[config.mk]
export PLATFORM = ihp-sg13g2
export DESIGN_NAME = pc_stage_pipeline
export DESIGN_NICKNAME = d
export VERILOG_FILES = /design/src/rtl/riscv_pkg.sv /design/src/rtl/pc_stage_reg.sv /design/src/rtl/pc_stage_pipeline.sv
export SDC_FILE = /design/constraint.sdc
export NUM_CORES = 1
export LEC_CHECK = 0
export BUFFER_PORTS_ARGS = -buffer_cell sg13g2_buf_4
export CORE_UTILIZATION = 41
export CTS_CLUSTER_SIZE = 8
export DETAILED_ROUTE_END_ITERATION = 10
export GPL_TIMING_DRIVEN = 1
export HOLD_SLACK_MARGIN = 0.02
export PLACE_DENSITY = 0.77
export REMOVE_ABC_BUFFERS = 1
export SYNTH_ARGS = -nofsm -noshare
export SYNTH_HDL_FRONTEND = slang
export SYNTH_SLANG_ARGS = --single-unit
[constraint.sdc]
create_clock -name clk -period 3.7 [get_ports clk]
set_clock_uncertainty 0.15 [all_clocks]
set_input_delay 0.185 -clock clk [delete_from_list [all_inputs] [get_ports clk]]
set_output_delay 0.185 -clock clk [all_outputs]
set_load 0.01 [all_outputs]
[src/rtl/riscv_pkg.sv]
// Shared RISC-V constants used by the PC pipeline: default XLEN, reset/bubble PCs and instruction sizes.
package riscv_pkg;
    localparam int unsigned XLEN        = 32;
    localparam int unsigned PC_RESET    = 0;
    localparam int unsigned BUBBLE_PC   = 0;
    localparam int unsigned ILEN_BYTES  = 4;
    localparam int unsigned CILEN_BYTES = 2;
endpackage

[src/rtl/pc_stage_reg.sv]
// One PC pipeline stage register (pc, valid, optional is_c under PC_PIPE_RVC_EN).
// Priority each cycle: flush > hold > bubble > load.
module pc_stage_reg #(
    parameter int unsigned XLEN = riscv_pkg::XLEN
) (
    input  logic            clk,
    input  logic            rst_n,
    input  logic            flush_i,
    input  logic            hold_i,
    input  logic            bubble_i,
    input  logic [XLEN-1:0] pc_i,
    input  logic            valid_i,
`ifdef PC_PIPE_RVC_EN
    input  logic            is_c_i,
    output logic            is_c_o,
`endif
    output logic [XLEN-1:0] pc_o,
    output logic            valid_o
);
    import riscv_pkg::*;

    logic [XLEN-1:0] pc_q, pc_d;
    logic            valid_q, valid_d;
`ifdef PC_PIPE_RVC_EN
    logic            is_c_q, is_c_d;
`endif

    // Invalid entries always carry the bubble PC, never a stale value.
    always_comb begin
        pc_d    = pc_q;
        valid_d = valid_q;
`ifdef PC_PIPE_RVC_EN
        is_c_d  = is_c_q;
`endif
        if (flush_i || (!hold_i && bubble_i)) begin
            pc_d    = XLEN'(BUBBLE_PC);
            valid_d = 1'b0;
`ifdef PC_PIPE_RVC_EN
            is_c_d  = 1'b0;
`endif
        end else if (!hold_i) begin
            pc_d    = valid_i ? pc_i : XLEN'(BUBBLE_PC);
            valid_d = valid_i;
`ifdef PC_PIPE_RVC_EN
            is_c_d  = valid_i & is_c_i;
`endif
        end
    end

    always_ff @(posedge clk or negedge rst_n) begin
        if (!rst_n) begin
            pc_q    <= XLEN'(PC_RESET);
            valid_q <= 1'b0;
`ifdef PC_PIPE_RVC_EN
            is_c_q  <= 1'b0;
`endif
        end else begin
            pc_q    <= pc_d;
            valid_q <= valid_d;
`ifdef PC_PIPE_RVC_EN
            is_c_q  <= is_c_d;
`endif
        end
    end

    assign pc_o    = pc_q;
    assign valid_o = valid_q;
`ifdef PC_PIPE_RVC_EN
    assign is_c_o  = is_c_q;
`endif
endmodule

[src/rtl/pc_stage_pipeline.sv]
// PC pipeline with per-stage stall/flush, link address for write-back and retired-instruction counter.
// Define PC_PIPE_RVC_EN to carry a compressed-instruction flag per stage (link = pc+2 for RVC).
module pc_stage_pipeline #(
    parameter int unsigned XLEN  = riscv_pkg::XLEN,
    parameter int unsigned DEPTH = 4,
    parameter int unsigned CNT_W = 64
) (
    input  logic                  clk,
    input  logic                  rst_n,
    input  logic [XLEN-1:0]       pc_in,
    input  logic                  pc_valid_in,
`ifdef PC_PIPE_RVC_EN
    input  logic                  is_c_in,
`endif
    input  logic [DEPTH-1:0]      stall,
    input  logic [DEPTH-1:0]      flush,
    output logic [DEPTH*XLEN-1:0] pc_stage,
    output logic [DEPTH-1:0]      valid_stage,
    output logic [XLEN-1:0]       link_wb,
    output logic                  retire,
    output logic [CNT_W-1:0]      instret
);
    import riscv_pkg::*;

    logic [DEPTH-1:0] hold;
    logic [DEPTH-1:0] bubble;
    logic [DEPTH-1:0] valid_src;
    logic [XLEN-1:0]  pc_src [DEPTH];
    logic [XLEN-1:0]  pc_arr [DEPTH];
`ifdef PC_PIPE_RVC_EN
    logic [DEPTH-1:0] is_c_src;
    logic [DEPTH-1:0] is_c_arr;
`endif

    // A stall anywhere downstream freezes this stage; a frozen predecessor feeds a bubble.
    for (genvar i = 0; i < DEPTH; i++) begin : g_stage
        assign hold[i] = |stall[DEPTH-1:i];

        if (i == 0) begin : g_first
            assign bubble[i]    = 1'b0;
            assign pc_src[i]    = pc_in;
            assign valid_src[i] = pc_valid_in;
`ifdef PC_PIPE_RVC_EN
            assign is_c_src[i]  = is_c_in;
`endif
        end else begin : g_rest
            assign bubble[i]    = hold[i-1];
            assign pc_src[i]    = pc_arr[i-1];
            assign valid_src[i] = valid_stage[i-1];
`ifdef PC_PIPE_RVC_EN
            assign is_c_src[i]  = is_c_arr[i-1];
`endif
        end

        pc_stage_reg #(
            .XLEN(XLEN)
        ) u_reg (
            .clk      (clk),
            .rst_n    (rst_n),
            .flush_i  (flush[i]),
            .hold_i   (hold[i]),
            .bubble_i (bubble[i]),
            .pc_i     (pc_src[i]),
            .valid_i  (valid_src[i]),
`ifdef PC_PIPE_RVC_EN
            .is_c_i   (is_c_src[i]),
            .is_c_o   (is_c_arr[i]),
`endif
            .pc_o     (pc_arr[i]),
            .valid_o  (valid_stage[i])
        );

        assign pc_stage[i*XLEN +: XLEN] = pc_arr[i];
    end

`ifdef PC_PIPE_RVC_EN
    assign link_wb = pc_arr[DEPTH-1] +
                     (is_c_arr[DEPTH-1] ? XLEN'(CILEN_BYTES) : XLEN'(ILEN_BYTES));
`else
    assign link_wb = pc_arr[DEPTH-1] + XLEN'(ILEN_BYTES);
`endif

    logic             retire_q, retire_d;
    logic [CNT_W-1:0] instret_q, instret_d;

    // A valid last-stage entry retires when it is replaced rather than held or flushed.
    always_comb begin
        retire_d  = valid_stage[DEPTH-1] & ~hold[DEPTH-1] & ~flush[DEPTH-1];
        instret_d = instret_q + CNT_W'(retire_d);
    end

    always_ff @(posedge clk or negedge rst_n) begin
        if (!rst_n) begin
            retire_q  <= 1'b0;
            instret_q <= '0;
        end else begin
            retire_q  <= retire_d;
            instret_q <= instret_d;
        end
    end

    assign retire  = retire_q;
    assign instret = instret_q;
endmodule
==> results of run 1 <==
==> logic make-up (layout without fill, tap and decap cells) <==
kind of cell	Yosys count	after routing	share of synthesized area
AOI/OAI and AO/OA	132	132	0.0941
xor gates and xnor gates	93	93	0.0883
buffers and inverters	204	592	0.0834
DFF	197	197	0.631
and+or+nand+nor	167	167	0.103
==> worst max-delay path, cell delays in order, from the launching register on <==
cell and delay [ns]:
dfrbpq_1 0.25, nand4_1 0.30, nor4_2 0.55, and4_1 0.34, nand4_1 0.15, xnor2_1 0.11, buf_4 0.12
==> cell type report <==
| cell class | count | area (sq um) | share of cell area |
|---|---|---|---|
| clock inverter | 5 | 27.2 | 0.00126 |
| timing repair buffer | 386 | 5170 | 0.240 |
| sequential | 197 | 9650 | 0.448 |
| clock buffer | 49 | 1500 | 0.0698 |
| inverter | 152 | 827 | 0.0384 |
| multi-input combinational | 392 | 4370 | 0.203 |
==> routing by layer <==
metal | wire, um | vias to the layer above | part of all wire | GRT usage
Metal5 | 0 | - | 0 | 0
Metal4 | 764 | 0 | 0.020 | 0
Metal3 | 15700 | 119 | 0.42 | 0.144
Metal1 | - | 3591 | - | -
Metal2 | 21100 | 3227 | 0.56 | 0.249
==> worst max path at each step <==
stage,endpoint,slack (ns),depth (start not counted)
finish,link_wb[27],1.17,6
global route,link_wb[27],0.95,6
CTS,link_wb[27],1.16,6
detailed placement,instret[60]$_DFF_PN0_,1.47,8
global placement,instret[54]$_DFF_PN0_,1.58,8
floorplan,instret[48]$_DFF_PN0_,1.34,5
==> cells in the mapped netlist, types with 3 or more instances <==
library cell / count / area share
xor2_1: 40 / 0.038
nand3_1: 26 / 0.015
nor4_1: 12 / 0.0085
buf_2: 4 / 0.0024
a21o_1: 4 / 0.0033
buf_1: 43 / 0.020
nand4_1: 19 / 0.014
inv_1: 152 / 0.054
nand2_1: 36 / 0.017
nor3_2: 3 / 0.0032
nor2b_1: 3 / 0.0018
a22oi_1: 128 / 0.091
nor2_1: 18 / 0.0085
dfrbpq_1: 197 / 0.63
xnor2_1: 53 / 0.050
nor4_2: 3 / 0.0043
buf_8: 3 / 0.0046
nor3_1: 32 / 0.019
and4_1: 5 / 0.0047
==> sequential cells by signal, summed over array words and instances (netlist names) <==
register / flops
g_stage.u_reg.valid_o: 4
retire: 1
g_stage.u_reg.pc_o: 128
instret: 64
==> report_power, final <==
part	switching, mW	internal, mW	total [mW]
clock	0.639	1.29	1.93
combinational	0.0655	0.0577	0.123
sequential	0.00293	2.86	2.87
==> through the flow <==
stage | utilization | std cells
after global routing | 0.592 | 1181
after CTS | 0.592 | 1181
final | 0.592 | 1181
after detailed placement | 0.530 | 1083
after floorplan | - | 741
after global placement | 0.530 | 1083
==> repair_timing <==
| item | CTS | global route |
|---|---|---|
| hold buffers | 44 | 0 |
| gates resized for setup | 0 | 0 |
| endpoints found under the hold margin | 51 | 0 |
==> flow_summary.toml, run 1 <==
[placement]
gp_congestion = 0.558
dpl.hpwl_um = 29100
dp_slack_ns = 1.47
placed_area_sq_um = 19300
io_buffers = 271

[routing]
drt-total-wl_um = 37600
vias = 6937
vias_per_cell = 5.87
drc = 0
wl_per_cell_um = 31.8
dr.pass1.iters = 4
final_antenna_net_count = 0
drt_iter0_drc = 358

[critical_path]
cp_max_fo = 8
start_kind = "register"
reg2reg_to = "instret[60]$_DFF_PN0_"
crit_type = "reg -> out"
reg2reg_depth = 7
cp-startpoint = "g_stage[3].u_reg.pc_o[2]$_DFFE_PN0P_"
r2r_setup_slack_ns = 1.54
crit_arrival_ns = 2.19
worstSetupEndpointType = "output port"
crit_required_ns = 3.37
timing.rr.start = "g_stage[3].u_reg.valid_o$_DFFE_PN0P_"

[floorplan]
tap_cells = 0
fp-row-count = 50
start_util = 0.420
die_area_sq_um = 52100
ioPinCount = 272
fp.dieW_um = 228
core_sq_um = 36400
die_y_um = 228

[cts]
h-tree-depth = 5
root_buffer = "buf_8"
cts_tree = "done"
post-cts-setup-buffer-count = 0
clk_latency_ns = 0.37
cts.path.max_buffers = 3
clk_pin_slew_ns = 0.03
clock_sink_count = 197
cts_buffers = 49

[timing]
drv_fanout = 1
setup_viol = 0
slew_headroom = 0.696
fmax_mhz = 396
fin_crit_ns = 2.53
hold_slack_ns = 0.0686
finalCritPeriodShare = 0.683
rsz0062_at_grt = "no"
final_hold_viol_count = 0
worstMarginPinSlew_ns = 0.763
worst_slack_ns = 1.17
finalSetupTns_ns = 0
drv_slew = 0

[status]
violations = "fanout limit"
status = "finished, violations left"

[layout]
layout-drive-gt1-share = 0.277
fillers = 1844
most-common-layout-cells = "271 x buf_4, 197 x dfrbpq_1, 157 x inv_1, 128 x a22oi_1, 71 x buf_1"
fin_area_sq_um = 21500
layout_commonest_cell = "buf_4"
n_antenna_cell = 0
syn2layout_area_growth_pct = 40.9
layout.nets = 1221

[grt]
grt_use_total = 0.0956
grt_pass1_wl_um = 56500
first_global_vias = 7283
grt.overflow.total = 0
antenna_found_initial = 0
grt_max_degree = 17

[synthesis]
yosysSeqAreaShare = 0.631
ys_warn_count = 1
synthFlopType = "dfrbpq_1"
syn_area_sq_um = 15300
ys_ff_latch = 197
avgSynthCellArea_sq_um = 19.3
postSynthCellCount = 793
synth.distinct_cells = 26

[power]
ir_drop_mv = 2.85
power_mw = 4.92
power_density_nw_per_um2 = 228
leakage_nw = 1110

[worst_hold_path]
hp-start = "flush[2]"
hold_depth = 4
min_path_type = "in -> reg"
worstHoldEndpoint = "g_stage[2].u_reg.pc_o[1]$_DFFE_PN0P_"

[flow_run]
maxCapViolCount = 0
(Power assumes the default switching activity.)
==> inputs of run 2 (changes only) <==
==> constraint.sdc (replaced) <==
create_clock -name clk -period 2.45 [get_ports clk]
set_clock_uncertainty 0.15 [all_clocks]
set_input_delay 0.1225 -clock clk [delete_from_list [all_inputs] [get_ports clk]]
set_output_delay 0.1225 -clock clk [all_outputs]
set_load 0.01 [all_outputs]
==> run 2 against run 1 <==
Net effect:
- the flow still finishes with violations (fanout limit)
- sequential power up 51%
- sequential share of layout area fell by 0.36 points
- critical path depth grew 2
- clock power up 51%
- first-iteration DRC count up 11%
- flip-flop and latch count is the same
- core utilization grew 0.47 points
- global-route usage is 0.080 points higher
==> flow_summary.toml, run 2 (synthesis results as in run 1) <==
[cts]
cts_resized = 0
h-tree-depth = 5
clk_pin_slew_ns = 0.03
cts_buffers = 49
clock_sink_count = 197
root_buffer = "buf_8"
cts.path.max_buffers = 3
clk_latency_ns = 0.37
cts_tree = "done"

[floorplan]
die_y_um = 228
fp.dieW_um = 228
fp-row-count = 50
ioPinCount = 272
tap_cells = 0
die_area_sq_um = 52100
start_util = 0.420
core_sq_um = 36400

[timing]
finalSetupTns_ns = 0
worstMarginPinSlew_ns = 0.420
fmax_mhz = 448
fin_crit_ns = 2.23
setup_viol = 0
slew_headroom = 0.833
worst_slack_ns = 0.218
final_hold_viol_count = 0
hold_slack_ns = 0.0773
finalCritPeriodShare = 0.911
drv_slew = 0
rsz0062_at_grt = "no"
drv_fanout = 1

[placement]
io_buffers = 271
dpl.hpwl_um = 29400
gp_congestion = 0.562
dp_slack_ns = 0.374

[critical_path]
start_kind = "register"
crit_arrival_ns = 1.96
worstSetupEndpointType = "output port"
cp_max_fo = 6
crit_type = "reg -> out"
crit_required_ns = 2.18

[routing]
vias_per_cell = 5.84
vias = 6986
dr.pass1.iters = 4
final_antenna_net_count = 0
drc = 0
drt_iter0_drc = 397
drt-total-wl_um = 38000
wl_per_cell_um = 31.8

[power]
p_comb_frac = 0.026
power.share.sequential = 0.582
ir_drop_mv = 9.55
p_int_mw = 6.36
p_switching_mw = 1.07
p_clk_frac = 0.392
power_mw = 7.43
power_density_nw_per_um2 = 342
leakage_nw = 1110
sw_frac_of_total = 0.144

[layout]
largest_reg_flops = 128
n_antenna_cell = 0
syn2layout_area_growth_pct = 42.0
layout_commonest_cell = "buf_4"
layout-drive-gt1-share = 0.281
most-common-layout-cells = "271 x buf_4, 197 x dfrbpq_1, 157 x inv_1, 128 x a22oi_1, 75 x buf_1"
layout.nets = 1236

[status]
violations = "fanout limit"
status = "finished, violations left"

[flow_run]
maxCapViolCount = 0

[grt]
grt_use_total = 0.0964
antenna_found_initial = 0
grt_max_degree = 17
grt_pass1_wl_um = 57100
first_global_vias = 7283
grt.overflow.total = 0

[worst_hold_path]
min_path_type = "in -> reg"
[run 2: cell count changes in the layout (fill, tap and decap cells not counted), sizes merged]
cell	previous run	this run
dlygate4sd3	44	46
buf	391	404
[run 2: metal layers]
metal	share of wire	track usage	wire length, um
Metal2	0.56	0.255	21100
Metal5	0	0	0
Metal3	0.42	0.141	15800
Metal4	0.027	0.00126	1030
[run 2: repair_timing]
action,4_1_cts,5_1_grt
setup buffers,0,1
hold buffers,46,0
endpoints found under the setup margin,0,8
endpoints found under the hold margin,68,0
[run 2: path summary, 6_finish.rpt]
check / endpoint / cells past startpoint / start / slack [ns]
min in group asynchronous: g_stage[2].u_reg.pc_o[5]$_DFFE_PN0P_ / 2 / rst_n / 0.18
hold / removal: g_stage[0].u_reg.pc_o[25]$_DFFE_PN0P_ / 6 / pc_valid_in / 0.08
max in group asynchronous: g_stage[3].u_reg.pc_o[26]$_DFFE_PN0P_ / 5 / rst_n / 1.21
hold reg to reg: instret[63]$_DFF_PN0_ / 1 / instret[63]$_DFF_PN0_ / 0.13
setup / recovery: link_wb[19] / 8 / g_stage[3].u_reg.pc_o[4]$_DFFE_PN0P_ / 0.22
setup reg to reg: instret[60]$_DFF_PN0_ / 8 / instret[21]$_DFF_PN0_ / 0.39
[run 2: power by group through the flow]
stage                     logic [mW]  registers [mW]  clock network [mW]
final                          0.191            4.33                2.91
after floorplan               0.0210            4.37                   0
after global routing           0.208            4.33                3.08
after global placement         0.147            4.37                   0
after CTS                      0.193            4.33                2.95
after detailed placement       0.150            4.37                   0
[run 2: worst max-delay path, cell delays in order, from the launching register on]
cell,delay (ns)
dfrbpq_1,0.24
nand4_1,0.30
nor4_2,0.19
buf_8,0.13
buf_1,0.14
nand3_1,0.17
nor3_1,0.15
xor2_1,0.15
buf_4,0.12
[run 2: cell type report]
| type | instances | area, sq um |
|---|---|---|
| fillers | 1815 | 14700 |
| flip-flops and latches | 197 | 9650 |
| repair buffers | 401 | 5340 |
| multi-input cells | 392 | 4370 |
| clock buffers | 49 | 1500 |
| inverters | 152 | 827 |
| clock inverters | 5 | 27.2 |
[run 2: metrics by stage]
stage,utilization,instances,cell area (sq um)
floorplan,-,741,14800
global placement,0.534,1095,19400
detailed placement,0.534,1095,19400
CTS,0.596,1195,21700
global route,0.597,1196,21700
finish,0.597,1196,21700
==> inputs of run 3 (changes only) <==
--- a/config.mk
+++ b/config.mk
@@ -12,6 +12,7 @@
 export GPL_TIMING_DRIVEN = 1
 export HOLD_SLACK_MARGIN = 0.02
 export PLACE_DENSITY = 0.77
+export RECOVER_POWER = 25
 export REMOVE_ABC_BUFFERS = 1
 export SYNTH_ARGS = -nofsm -noshare
 export SYNTH_HDL_FRONTEND = slang
==> run 3 against run 2 <==
Net effect:
- sequential power is essentially flat
- the run still ends with fanout limit unresolved
- maximum frequency shrank 0.54%
- die area is the same
- highest routed layer unchanged
- worst setup slack lost 0.012 ns
- wire length grew 0.35%
- count of clock-buffer cells in the layout is the same
- sequential share of layout area grew 0.72 points
- via count grew 0.44%
- register-to-register slack is essentially flat
==> flow_summary.toml, run 3 (synthesis results as in run 1) <==
[floorplan]
die_y_um = 228
die_area_sq_um = 52100
core_sq_um = 36400
fp.dieW_um = 228
tap_cells = 0
fp-row-count = 50
ioPinCount = 272
start_util = 0.420

[critical_path]
cp-startpoint = "g_stage[3].u_reg.pc_o[2]$_DFFE_PN0P_"
crit_arrival_ns = 1.97
worstSetupEndpointType = "output port"
cp_max_fo = 7
cp_slowest_stage_delay_ns = 0.30
timing.rr.start = "instret[21]$_DFF_PN0_"
start_kind = "register"
slowest_stage = "nand4_1"
crit_required_ns = 2.18
crit_buf_inv = 3
crit_chain = "nand4_1 -> nor4_2 -> buf_8 -> buf_1 -> nand3_1 -> nor3_1 -> xor2_1 -> buf_4"
crit_type = "reg -> out"
critPathTopFamily = "simple AND/OR/NAND/NOR gates"

[timing]
drv_slew = 0
final_hold_viol_count = 0
drv_fanout = 1
finalCritPeriodShare = 0.916
worstMarginPinSlew_ns = 0.425
rsz0062_at_grt = "no"
finalSetupTns_ns = 0
slew_headroom = 0.831
fin_crit_ns = 2.24
setup_viol = 0
fmax_mhz = 446

[layout]
fin_cells = 1196
multi_input_area_sq_um = 4370
regArea_sq_um = 9650
layout_commonest_cell = "buf_4"
fillers = 1850
layout-drive-gt1-share = 0.224
n_antenna_cell = 0
layout.nets = 1236
largest_reg_flops = 128
syn2layout_area_growth_pct = 39.7
final_util = 0.588
most-common-layout-cells = "205 x buf_4, 197 x dfrbpq_1, 157 x inv_1, 128 x a22oi_1, 122 x buf_1"

[placement]
io_buffers = 271
placed_cells = 1095
dpl.hpwl_um = 29400
gp_congestion = 0.562

[routing]
drc = 0
wl_per_cell_um = 31.9
vias = 7017
drt_iter0_drc = 440
dr.pass1.iters = 5
vias_per_cell = 5.87
drt-total-wl_um = 38100
final_antenna_net_count = 0

[cts]
h-tree-depth = 5
cts.path.max_buffers = 3
root_buffer = "buf_8"
clk_pin_slew_ns = 0.03
cts_tree = "done"
cts_buffers = 49
cts_resized = 0
clk_latency_ns = 0.37
clock_sink_count = 197

[status]
status = "finished, violations left"
violations = "fanout limit"

[grt]
grt.overflow.total = 0
first_global_vias = 7283
grt_use_total = 0.0964
grt_max_degree = 17
antenna_found_initial = 0
grt_pass1_wl_um = 57100

[power]
ir_drop_mv = 9.52
leakage_nw = 1110
power_density_nw_per_um2 = 348
power_mw = 7.43

[flow_run]
maxCapViolCount = 0

[worst_hold_path]
min_path_type = "in -> reg"
hp-start = "pc_valid_in"
==> run 3: changes by cell type in the layout (fill, tap and decap cells not counted) <==
cell           previous run  this run
buf_1                    75       122
buf_8                    35        34
buf_4                   271       205
buf_2                     7         6
dlygate4sd2_1             0        21
==> run 3: path summary, 6_finish.rpt <==
kind | cells after the start | endpoint | slack [ns]
min in group asynchronous | 2 | g_stage[2].u_reg.pc_o[5]$_DFFE_PN0P_ | 0.25
setup / recovery | 8 | link_wb[19] | 0.21
hold reg to reg | 1 | instret[63]$_DFF_PN0_ | 0.13
setup reg to reg | 8 | instret[60]$_DFF_PN0_ | 0.39
max in group asynchronous | 6 | g_stage[3].u_reg.pc_o[0]$_DFFE_PN0P_ | 0.92
hold / removal | 6 | g_stage[0].u_reg.pc_o[25]$_DFFE_PN0P_ | 0.07
==> run 3: report_power, final <==
group / switching (mW) / internal, mW / total [mW]
combinational: 0.0993 / 0.0881 / 0.188
sequential: 0.00426 / 4.32 / 4.33
clock: 0.969 / 1.94 / 2.91
total: 1.07 / 6.36 / 7.43
==> run 3: final cells by class <==
cell class | instances | area share
Inverter | 152 | 0.0387
Multi-Input combinational cell | 392 | 0.204
Clock inverter | 5 | 0.00127
Sequential cell | 197 | 0.452
Clock buffer | 49 | 0.0704
Timing Repair Buffer | 401 | 0.234
==> run 3: metrics by stage <==
| stage | cell area (sq um) | hold WS [ns] | worst slack (ns) |
|---|---|---|---|
| after detailed placement | 19400 | 0.125 | 0.374 |
| after global placement | 19400 | 0.119 | 0.518 |
| after floorplan | 14800 | 0.0523 | 0.0852 |
| after CTS | 21700 | 0.0685 | 0.0246 |
| final | 21400 | 0.0714 | 0.206 |
| after global routing | 21400 | 0.0833 | 0.0146 |
==> run 3: layer usage <==
layer,track usage,vias to the layer above,share of wire,routed length (um)
Metal5,0,-,0,0
Metal3,0.141,160,0.42,15900
Metal1,-,3619,-,-
Metal2,0.255,3238,0.55,21100
Metal4,0.00126,0,0.031,1170
==> run 3: what timing repair did <==
item                                   in CTS  in global routing
hold buffers                               46                  0
endpoints found under the hold margin      68                  0
setup buffers                               0                  1
setup endpoints to repair                   0                  8
==> run 3: tightest hold or removal path: stages <==
cell and delay [ns]:
buf_4 0.06, inv_1 0.03, nor3_2 0.08, buf_2 0.15
a22oi_1 0.09, inv_1 0.03
